### config.mk
export PLATFORM = asap7
export DESIGN_NAME = code_entry_unit
export DESIGN_NICKNAME = d
export VERILOG_FILES = /design/src/rtl/code_entry_unit.sv
export SDC_FILE = /design/constraint.sdc
export NUM_CORES = 1
export LEC_CHECK = 0
export ABC_AREA = 1
export BUFFER_PORTS_ARGS = -buffer_cell BUFx2_ASAP7_75t_R
export CORE_MARGIN = 1
export CORE_UTILIZATION = 59
export CORNER = WC
export DETAILED_ROUTE_END_ITERATION = 7
export HOLD_SLACK_MARGIN = 6.0
export PLACE_DENSITY_LB_ADDON = 0.15
export SKIP_LAST_GASP = 1
export SLEW_MARGIN = 25
export SYNTH_ARGS = -nofsm -noshare
export SYNTH_HDL_FRONTEND = slang
export SYNTH_SLANG_ARGS = --single-unit
### constraint.sdc
# times in ps, capacitances in fF
create_clock -name clk -period 579 [get_ports clk]
set_clock_uncertainty 20 [all_clocks]
set_input_delay 144.75 -clock clk [delete_from_list [all_inputs] [get_ports clk]]
set_output_delay 144.75 -clock clk [all_outputs]
set_load 5 [all_outputs]
### src/rtl/code_entry_unit.sv
// Secret-code entry controller: collects DIGITS symbols from the owning player's
// switches, supports delete and optional duplicate rejection, then hands the code off.
module code_entry_unit #(
  parameter int DIGITS    = 4,
  parameter int DIGIT_W   = 3,
  parameter int ALLOW_DUP = 1,
  localparam int CW       = $clog2(DIGITS + 1)
) (
  input  logic                      clk,
  input  logic                      reset,
  input  logic                      code_maker,
  input  logic                      player_sel,
  input  logic                      enter_a,
  input  logic                      enter_b,
  input  logic                      del_a,
  input  logic                      del_b,
  input  logic [DIGIT_W-1:0]        sw,
  input  logic                      abort,
  input  logic                      code_ready,
  output logic                      active_p,
  output logic                      entering,
  output logic [CW-1:0]             count,
  output logic [DIGITS*DIGIT_W-1:0] code,
  output logic                      code_valid,
  output logic                      reject
);

  // state   | meaning
  // S_IDLE  | waiting for code_maker; last code stays visible
  // S_ENTRY | owner is keying digits
  // S_HOLD  | full code offered downstream, frozen until code_ready or abort
  typedef enum logic [1:0] {
    S_IDLE  = 2'd0,
    S_ENTRY = 2'd1,
    S_HOLD  = 2'd2
  } state_t;

  localparam int CODE_W = DIGITS * DIGIT_W;

  state_t              state, state_nxt;
  logic [CODE_W-1:0]   code_nxt;
  logic [CW-1:0]       count_nxt;
  logic                active_nxt;
  logic                reject_nxt;
  logic                own_enter;
  logic                own_del;
  logic                dup_hit;

  assign own_enter = active_p ? enter_b : enter_a;
  assign own_del   = active_p ? del_b   : del_a;

  always_ff @(posedge clk or negedge reset) begin
    if (!reset) begin
      state    <= S_IDLE;
      code     <= '0;
      count    <= '0;
      active_p <= 1'b0;
      reject   <= 1'b0;
    end else begin
      state    <= state_nxt;
      code     <= code_nxt;
      count    <= count_nxt;
      active_p <= active_nxt;
      reject   <= reject_nxt;
    end
  end

  // Only the occupied low slots take part in the duplicate search.
  always_comb begin
    dup_hit = 1'b0;
    for (int i = 0; i < DIGITS; i++) begin
      if ((CW'(i) < count) && (code[i*DIGIT_W +: DIGIT_W] == sw)) dup_hit = 1'b1;
    end
  end

  always_comb begin
    state_nxt  = state;
    code_nxt   = code;
    count_nxt  = count;
    active_nxt = active_p;
    reject_nxt = 1'b0;
    case (state)
      S_IDLE: begin
        if (code_maker) begin
          state_nxt  = S_ENTRY;
          active_nxt = player_sel;
          code_nxt   = '0;
          count_nxt  = '0;
        end
      end
      S_ENTRY: begin
        if (abort) begin
          state_nxt = S_IDLE;
          code_nxt  = '0;
          count_nxt = '0;
        end else if (own_del) begin
          if (count != '0) begin
            code_nxt  = code >> DIGIT_W;
            count_nxt = count - CW'(1);
          end
        end else if (own_enter) begin
          if ((ALLOW_DUP == 0) && dup_hit) begin
            reject_nxt = 1'b1;
          end else begin
            code_nxt  = {code[CODE_W-DIGIT_W-1:0], sw};
            count_nxt = count + CW'(1);
            if (count_nxt == CW'(DIGITS)) state_nxt = S_HOLD;
          end
        end
      end
      S_HOLD: begin
        // A completed handshake outranks abort so the accepted code survives.
        if (code_ready) begin
          state_nxt = S_IDLE;
        end else if (abort) begin
          state_nxt = S_IDLE;
          code_nxt  = '0;
          count_nxt = '0;
        end
      end
      default: begin
        state_nxt  = S_IDLE;
        code_nxt   = '0;
        count_nxt  = '0;
        active_nxt = 1'b0;
      end
    endcase
  end

  always_comb begin
    entering   = (state == S_ENTRY);
    code_valid = (state == S_HOLD);
  end

endmodule

==> results by group, run 1 <==
Worst setup path
  – R2r setup slk: 113 ps
  – Critical path arrival: 318 ps
  – Slowest cell on crit path: DFFASRHQNx1
  – CP Class: flop to output pin
  – CP startpoint kind: flop
  – Crit-path max FO: 4
  – Largest stage delay, worst path: 130 ps
  – Critical path, cell by cell: NAND2x1, INVx1, BUFx2
  – CP required: 414 ps
  – CP endpoint kind: output pin

STA
  – Setup TNS: 0 ps
  – RSZ-0062 raised after global routing: false
  – Final Cycle Share: 83.4%
  – Pins over their slew limit: 0
  – Final Critical Period: 483 ps
  – Relative slew slack: 55.9%
  – Setup violators final: 0
  – FMAX: 2070 MHz
  – Final hold vios: 0
  – Fin Hold WS: 62.5 ps
  – Worst Max-Slew Pin Slew: 141 ps

CTS
  – CTS tree: done
  – Post-CTS Setup Inserts: 0
  – H-Tree Depth: 1
  – Root Buffer: BUFx2
  – CTS buffer count: 3
  – Hold buffer count at cts: 0
  – Post_cts resized: 0
  – Clock transition at path regs: 50 ps
  – Clock latency on the worst-skew pair: 67 ps
  – Longest Clk Path Bufs: 2
  – Sink Count: 18

Power and ir drop
  – Pwr Total: 145 uW
  – Pleak: 237 nW
  – PD cells: 6360 nW/um^2
  – Switching pwr: 80.3 uW
  – Sw frac: 55.2%
  – Flop pwr share: 24.1%
  – Clock power share: 12.1%
  – Power Internal: 64.8 uW
  – Gate power share: 63.8%
  – Worst ir drop on vdd: 5.21 mV

Yosys
  – Mapped Cells: 140
  – Register area share after synthesis: 36.0%
  – Cell area after synthesis: 19.0 sq um
  – XOR/XNOR share of the synthesized area: 0%
  – Top-count cell post-synth: OAI21x1
  – Top-area cell type share of the netlist area: 36.0%
  – Syn Area/Cell: 0.135 sq um
  – Most area-consuming cells after synthesis: DFFASRHQNx1 (36%), OAI21x1 (20%), AOI22x1 (6.9%), NAND2x1 (6.5%), INVx1 (5.1%)
  – Post-synthesis compound-gate area fraction: 33.4%
  – Primary FF master, synth: DFFASRHQNx1
  – Largest family of logic cells by synthesized area: compound AO/OA/AOI/OAI gates
  – #FFs+latches synth: 18
  – Post-synth ARST share: 100%
  – Post-synthesis adder-cell area fraction: 0%
  – Largest area contributor in the netlist: DFFASRHQNx1
  – Synth cell count leaders: OAI21x1 (33), INVx1 (22), DFFASRHQNx1 (18)
  – Yosys warns: 1
  – Simple-Gate Fraction of Synth Area: 18.9%
  – Number of distinct library cells after synthesis: 25

Layout
  – Fill cell count: 154
  – Final instance area: 22.9 sq um
  – Nets: 202
  – Antenna diode count: 0
  – Syn-to-layout area delta: 20.6%
  – Layout cell share with drive strength beyond 1: 29.3%

Placement
  – HPWL reported at the end of detailed placement: 254 microns
  – IO buf count: 30
  – Placed cell area: 22.5 sq um
  – RD Place Congestion: 0.488

GRT
  – Largest net degree at the start of global routing: 19
  – Number of global-route vias before repair: 1326
  – Global Route Usage Sum: 6.95%
  – First-pass GRT wire length: 532 microns
  – Residual overflow from global routing: 0

Routing
  – Avg Vias per Cell: 5.99
  – First DRT Iteration DRCs: 1
  – Via Count: 1366
  – DRC errors left: 0
  – WL/cell: 1.36 microns
  – 1st-pass router iterations: 2
  – DRT Wirelength: 311 microns
  – Remaining antenna violation count after routing: 0

Floorplanning
  – Starting Density: 62.5%
  – Io pins: 32
  – Row cnt: 20
  – Core ar.: 30.3 sq um
  – Overall die width: 7.67 microns
  – Die area: 58.8 sq um
  – Die height: 7.67 microns

Job
  – Max Cap Viol: 0

Status
  – Status: complete, no violations

Hold path
  – Hold crit path type: primary input to async pin
==> worst paths after layout <==
kind	cells after the start	end	startpoint
min in group clk	3	code[2]	sw[2]
min	1	count[1]	reset
max in group asynchronous	1	count[2]	reset
min reg2reg	3	code[1]	code[1]
max reg2reg	7	count[1]	active_p
max	3	code_valid	state[0]
==> flip-flops by register name, summed over array words and instances (netlist names) <==
name,count
code,12
count,3
state,2
active_p,1
==> layout make-up <==
| cell class | instances | area (sq um) | area share (%) |
|---|---|---|---|
| Sequential cell | 18 | 6.82 | 29.8 |
| Tie cell | 19 | 0.831 | 3.64 |
| Tap cell | 40 | 1.17 | 5.10 |
| Clock buffer | 4 | 0.394 | 1.72 |
| Multi-Input combinational cell | 87 | 9.91 | 43.4 |
| Timing Repair Buffer | 33 | 2.41 | 10.5 |
| Inverter | 27 | 1.33 | 5.80 |
==> stage by stage <==
stage | worst slack (ps) | std cells | utilization [%]
6_report | 96.1 | 228 | 75.4
5_1_grt | 83.3 | 228 | 75.4
4_1_cts | 95.4 | 228 | 75.4
3_5_place_dp | 108 | 224 | 74.1
3_3_place_gp | 109 | 224 | 74.1
2_1_floorplan | 141 | 157 | -
==> logic make-up after synthesis <==
kind of cell / Yosys count
compound gates: 52
buf+inv: 33
flops: 18
other cells: 2
simple gates: 35
==> power groups by stage <==
stage          clock network [mW]  logic, mW  registers, mW
3_5_place_dp                    0     0.0931         0.0357
3_3_place_gp                    0     0.0921         0.0356
6_report                   0.0176     0.0928         0.0350
5_1_grt                    0.0187     0.0973         0.0354
2_1_floorplan                   0     0.0874         0.0336
4_1_cts                    0.0177     0.0933         0.0350
==> per-layer routing <==
metal	wire [microns]	vias to the layer above	GRT usage, %
M1	-	528	-
M2	111	747	14.5
M3	153	68	14.1
M4	29	23	2.54
M5	17	0	2.89
M6	0	0	0
M7	0	-	0
==> worst max-delay path: cells and delay by family, from the launching register on <==
kind	cells	cell delay (ps)
DFF	1	130
buffers and inverters	2	71
and+or+nand+nor	1	51
==> cells in the final DEF (no fill, tap or decap) <==
| cell | n |
|---|---|
| BUFx2 | 36 |
| OAI21x1 | 33 |
| INVx1 | 22 |
| DFFASRHQNx1 | 18 |
| TIEHIx1 | 18 |
| NAND2x1 | 14 |
| AOI22x1 | 9 |
| AOI21x1 | 6 |
| NAND2x2 | 5 |
| NOR2x1 | 5 |
| INVx2 | 3 |
| NOR2x2 | 3 |
| OR3x1 | 3 |
| AND3x1 | 2 |
| AND2x2 | 2 |
| OA21x2 | 2 |
| INVx6 | 1 |
| INVx3 | 1 |
| AND2x4 | 1 |
| AOI211x1 | 1 |
| AO21x1 | 1 |
| TIELOx1 | 1 |
| BUFx8 | 1 |
(Power assumes the default switching activity.)
==> run 2: changes to the inputs <==
--- a/config.mk
+++ b/config.mk
@@ -8,7 +8,7 @@
 export ABC_AREA = 1
 export BUFFER_PORTS_ARGS = -buffer_cell BUFx2_ASAP7_75t_R
 export CORE_MARGIN = 1
-export CORE_UTILIZATION = 59
+export CORE_UTILIZATION = 49
 export CORNER = WC
 export DETAILED_ROUTE_END_ITERATION = 7
 export HOLD_SLACK_MARGIN = 6.0
==> constraint.sdc (replaced) <==
# times in ps, capacitances in fF
create_clock -name clk -period 420 [get_ports clk]
set_clock_uncertainty 20 [all_clocks]
set_input_delay 105 -clock clk [delete_from_list [all_inputs] [get_ports clk]]
set_output_delay 105 -clock clk [all_outputs]
set_load 5 [all_outputs]
==> run 2 against run 1 <==
Sequential share of layout area down 1.1 points; die area up 15%; clock power up 38%; via count up 2.8%; utilization down 11 points.
==> results by group, run 2 (synthesis gave the netlist of run 1 again) <==
Hold path
  – Hold crit path type: primary input to async pin

Placement
  – Placed cell area: 22.8 sq um (+1.4%)
  – Pre-CTS WS: -25.3 ps (-133 ps)
  – IO buf count: 30 (unchanged)
  – RD Place Congestion: 0.503 (+2.9%)
  – HPWL reported at the end of detailed placement: 270 microns (+6.4%)

Layout
  – Largest registers: code x12, count x3, state x2
  – Most flop-heavy register: code
  – Antenna diode count: 0 (unchanged)
  – Fill cell count: 215 (+40%)
  – Sequential cell area: 6.82 sq um (unchanged)
  – Layout cell share with drive strength beyond 1: 31.4% (+2.2 points)
  – Most frequent cells in the layout: OAI21x1 (33), BUFx2 (33), INVx1 (22)
  – Final Util: 64.9% (-11 points)
  – Area of the multi-input gates: 10.1 sq um (+1.5%)
  – Syn-to-layout area delta: 25.2%
  – Max FFs per register: 12 (unchanged)
  – Final instance area: 23.7 sq um (+3.8%)
  – Nets: 208 (+3.0%)

Power and ir drop
  – Worst ir drop on vdd: 3.10 mV (-40%)
  – Pleak: 255 nW (+7.4%)
  – Pwr Total: 213 uW (+46%)
  – PD cells: 8970 nW/um^2 (+41%)

Worst setup path
  – Crit-path max FO: 3 (-1)
  – CP startpoint kind: flop
  – CP Class: flop to output pin
  – CP endpoint kind: output pin
  – Critical path arrival: 290 ps (-28 ps)
  – CP required: 295 ps (-119 ps)

Routing
  – DRT Wirelength: 340 microns (+9.3%)
  – Remaining antenna violation count after routing: 0 (unchanged)
  – WL/cell: 1.43 microns (+4.7%)
  – First DRT Iteration DRCs: 0 (-1)
  – 1st-pass router iterations: 1 (-1)
  – DRC errors left: 0 (unchanged)
  – Avg Vias per Cell: 5.90 (-1.5%)
  – Via Count: 1404 (+2.8%)

CTS
  – Sink Count: 18 (unchanged)
  – Root Buffer: BUFx2
  – Clock transition at path regs: 49 ps (about the same)
  – CTS tree: done
  – CTS buffer count: 3 (unchanged)
  – Longest Clk Path Bufs: 2 (unchanged)
  – Clock latency on the worst-skew pair: 67 ps (about the same)
  – H-Tree Depth: 1 (unchanged)

STA
  – Final Critical Period: 415 ps
  – Setup violators final: 0 (unchanged)
  – Final hold vios: 0 (unchanged)
  – Relative slew slack: 61.6% (+5.8 points)
  – Pins over their slew limit: 0 (unchanged)
  – RSZ-0062 raised after global routing: true
  – Final Worst Setup Slack: 4.73 ps (-91.3 ps)
  – Worst Max-Slew Pin Slew: 123 ps (-18.4 ps)
  – FMAX: 2410 MHz
  – Setup TNS: 0 ps (unchanged)
  – Final Cycle Share: 98.9%

GRT
  – First-pass GRT wire length: 575 microns (+8.1%)
  – Global Route Usage Sum: 6.58% (-0.37 points)
  – Residual overflow from global routing: 0 (unchanged)
  – Largest net degree at the start of global routing: 19 (unchanged)
  – Number of global-route vias before repair: 1395 (+5.2%)

Status
  – Status: complete, no violations

Floorplanning
  – Overall die width: 8.22 microns (+7.2%)
  – Die height: 8.22 microns (+7.2%)
  – Starting Density: 51.8% (-11 points)
  – Core ar.: 36.6 sq um (+21%)
  – Io pins: 32 (unchanged)
  – Die area: 67.6 sq um (+15%)
  – Row cnt: 22 (+10%)

Job
  – Max Cap Viol: 0 (unchanged)
==> run 2: repair_timing <==
action | CTS | global route
setup buffers | 4 | 0
pin swaps | 0 | 2
resized for setup | 1 | 4
hold buffers | 0 | 0
hold endpoints to repair | 0 | 0
cloned | 0 | 1
setup endpoints to repair | 15 | 17
==> run 2: power breakdown <==
part | internal (mW) | switching (mW) | total, mW
registers | 0.0386 | 0.00590 | 0.0446
logic | 0.0473 | 0.0963 | 0.144
clock network | 0.0120 | 0.0123 | 0.0243
==> run 2: stage by stage <==
| step | hold WS [ps] | cells |
|---|---|---|
| finish | 24.2 | 238 |
| global route | 23.2 | 238 |
| CTS | 23.9 | 237 |
| detailed placement | 83.4 | 229 |
| floorplan | 56.8 | 157 |
| global placement | 82.2 | 229 |
==> run 2: worst max-delay path, cell delays in order, from the launching register on <==
cell         delay, ps
DFFASRHQNx1        113
INVx3               25
NAND2x1             24
INVx1               22
BUFx3               38
==> run 2: final timing paths <==
check	from	endpoint	slack (ps)	depth (start not counted)
max	state[1]	code_valid	5	4
min	reset	code[0]	24	1
max reg2reg	active_p	code[3]	16	8
min reg2reg	code[0]	code[0]	82	3
max in group asynchronous	reset	state[0]	321	1
min in group clk	sw[2]	code[2]	40	3
==> run 2: routing by layer <==
layer,vias to the layer above,routed length [microns],track usage (%)
M1,541,-,-
M2,765,125,13.9
M3,74,165,12.9
M4,24,27,2.21
M5,0,21,3.41
M6,0,0,0
M7,-,0,0
==> run 2: cell type report <==
cell class	count	area share, %
flip-flops and latches	18	28.8
well taps	44	5.41
multi-input cells	88	42.4
inverters	27	5.59
repair buffers	38	12.7
clock buffers	4	1.66
tie cells	19	3.50
==> run 3: changes to the inputs <==
--- a/config.mk
+++ b/config.mk
@@ -7,11 +7,14 @@
 export LEC_CHECK = 0
 export ABC_AREA = 1
 export BUFFER_PORTS_ARGS = -buffer_cell BUFx2_ASAP7_75t_R
+export CELL_PAD_IN_SITES_DETAIL_PLACEMENT = 0
+export CELL_PAD_IN_SITES_GLOBAL_PLACEMENT = 1
 export CORE_MARGIN = 1
-export CORE_UTILIZATION = 49
+export CORE_UTILIZATION = 39
 export CORNER = WC
 export DETAILED_ROUTE_END_ITERATION = 7
 export HOLD_SLACK_MARGIN = 6.0
+export MAX_ROUTING_LAYER = M5
 export PLACE_DENSITY_LB_ADDON = 0.15
 export SKIP_LAST_GASP = 1
 export SLEW_MARGIN = 25
==> constraint.sdc (replaced) <==
# times in ps, capacitances in fF
create_clock -name clk -period 420 [get_ports clk]
set_clock_uncertainty 20 [all_clocks]
set_input_delay 105 -clock clk [delete_from_list [all_inputs] [get_ports clk]]
set_output_delay 105 -clock clk [all_outputs]
set_load 1 [all_outputs]
==> run 3 against run 2 <==
Register-to-register slack about the same; worst hold slack worse by 2.1 ps; largest cell class unchanged; first-iteration DRC count up 8; utilization down 13 points; combinational power down 6%; cell area up 1.7%; largest power group unchanged; critical endpoint is now entering.
==> results by group, run 3 (synthesis gave the netlist of run 1 again) <==
Worst setup path
  – CP Launch Point: state[0]
  – Buffers & Inverters on Critical Path: 2 (-1)
  – CP endpoint kind: output pin
  – CP startpoint kind: flop
  – Critical path arrival: 289 ps (-2 ps)
  – Largest stage delay, worst path: 120 ps (+7 ps)
  – CP required: 295 ps (about the same)
  – Reg2reg start: active_p
  – Slowest cell on crit path: DFFASRHQNx1
  – Top delay family on crit path: flip-flops
  – Crit-path max FO: 4 (+1)
  – CP Class: flop to output pin
  – Critical path, cell by cell: BUFx3, NOR2x2, BUFx2

STA
  – Setup violators final: 0 (unchanged)
  – FMAX: 2420 MHz (+0.43%)
  – Final Critical Period: 414 ps (-1.76 ps)
  – Pins over their slew limit: 0 (unchanged)
  – RSZ-0062 raised after global routing: true
  – Fin Hold WS: 22.2 ps (-2.05 ps)
  – Relative slew slack: 60.1% (-1.5 points)
  – Final Cycle Share: 98.5% (-0.42 points)
  – Final hold vios: 0 (unchanged)
  – Worst Max-Slew Pin Slew: 128 ps (+4.79 ps)

Placement
  – RD Place Congestion: 0.587 (+17%)
  – HPWL reported at the end of detailed placement: 286 microns (+5.9%)
  – IO buf count: 30 (unchanged)

Layout
  – Nets: 211 (+1.4%)
  – Fill cell count: 291 (+35%)
  – Syn-to-layout area delta: 27.2%
  – Layout cell share with drive strength beyond 1: 32.5% (+1.0 points)
  – Most common cell after layout, fill and taps aside: BUFx2
  – Largest registers: code x12, count x3, state x2
  – Most frequent cells in the layout: BUFx2 (38), OAI21x1 (33), INVx1 (22)
  – Most flop-heavy register: code
  – Max FFs per register: 12 (unchanged)
  – Antenna diode count: 0 (unchanged)

Routing
  – DRT Wirelength: 357 microns (+5.0%)
  – 1st-pass router iterations: 3 (+2)
  – Avg Vias per Cell: 5.60 (-5.1%)
  – First DRT Iteration DRCs: 8 (+8)
  – DRC errors left: 0 (unchanged)
  – Via Count: 1383 (-1.5%)
  – WL/cell: 1.45 microns (+1.2%)
  – Remaining antenna violation count after routing: 0 (unchanged)

Power and ir drop
  – PD cells: 8530 nW/um^2 (-5.0%)
  – Pwr Total: 206 uW (-3.4%)
  – Pleak: 260 nW (+2.0%)
  – Worst ir drop on vdd: 2.93 mV (-5.6%)

GRT
  – Global Route Usage Sum: 7.73% (+1.2 points)
  – Largest net degree at the start of global routing: 19 (unchanged)
  – Number of global-route vias before repair: 1302 (-6.7%)
  – First-pass GRT wire length: 605 microns (+5.2%)
  – Residual overflow from global routing: 0 (unchanged)

CTS
  – CTS buffer count: 3 (unchanged)
  – Sink Count: 18 (unchanged)
  – Clock latency on the worst-skew pair: 69 ps (+2 ps)
  – Longest Clk Path Bufs: 2 (unchanged)
  – Hold buffer count at cts: 0 (unchanged)
  – CTS tree: done
  – H-Tree Depth: 1 (unchanged)
  – Clock transition at path regs: 54 ps (+5 ps)
  – Root Buffer: BUFx2

Floorplanning
  – Die area: 80.5 sq um (+19%)
  – Starting Density: 40.6% (-11 points)
  – Overall die width: 8.97 microns (+9.1%)
  – Row cnt: 25 (+14%)
  – Die height: 8.97 microns (+9.1%)
  – Core ar.: 46.7 sq um (+28%)
  – Io pins: 32 (unchanged)

Job
  – Max Cap Viol: 0 (unchanged)

Status
  – Status: complete, no violations

Hold path
  – Hold crit path type: primary input to async pin
run 3: final timing paths:
kind,end,slack (ps),cells past startpoint
min reg2reg,code[0],82,3
max reg2reg,code[3],17,9
min in group clk,code[1],37,3
max,entering,6,3
min,code[7],22,1
max in group asynchronous,code[11],321,1
run 3: area by class of cell:
| type | count | area (sq um) | share of cell area (%) |
|---|---|---|---|
| Inverter | 27 | 1.33 | 5.50 |
| Multi-Input combinational cell | 87 | 9.91 | 41.1 |
| Tie cell | 19 | 0.831 | 3.45 |
| Sequential cell | 18 | 6.82 | 28.3 |
| Timing Repair Buffer | 42 | 3.37 | 14.0 |
| Clock buffer | 4 | 0.394 | 1.63 |
| Tap cell | 50 | 1.46 | 6.05 |
run 3: metrics by stage:
step	instances	setup TNS, ps	util (%)	area (sq um)	setup slack, ps
6_report	247	0	51.7	24.1	6.49
5_1_grt	247	-3.81	51.7	24.1	-3.81
4_1_cts	244	-1.33	50.8	23.7	-1.33
3_5_place_dp	237	0	49.5	23.1	0.987
3_3_place_gp	237	0	49.5	23.1	9.18
2_1_floorplan	157	0	-	19.7	7.36
run 3: timing repair:
item                                    in CTS  in global routing
pin swaps                                    2                  2
endpoints found under the setup margin      12                 16
setup buffers                                3                  3
gates resized for setup                      0                  1
run 3: per-layer routing:
metal,vias to the layer above,global-route usage (%),routed length [microns]
M2,758,13.6,144
M6,0,-,0
M1,546,-,-
M7,-,-,0
M5,0,2.58,21
M3,56,11.3,169
M4,23,1.47,22
run 3: power by group:
group	switching (mW)	leakage (nW)	internal [mW]	total [mW]
logic	0.0829	219	0.0522	0.135
registers	0.00621	34.1	0.0387	0.0449
clock network	0.0133	6.13	0.0120	0.0253
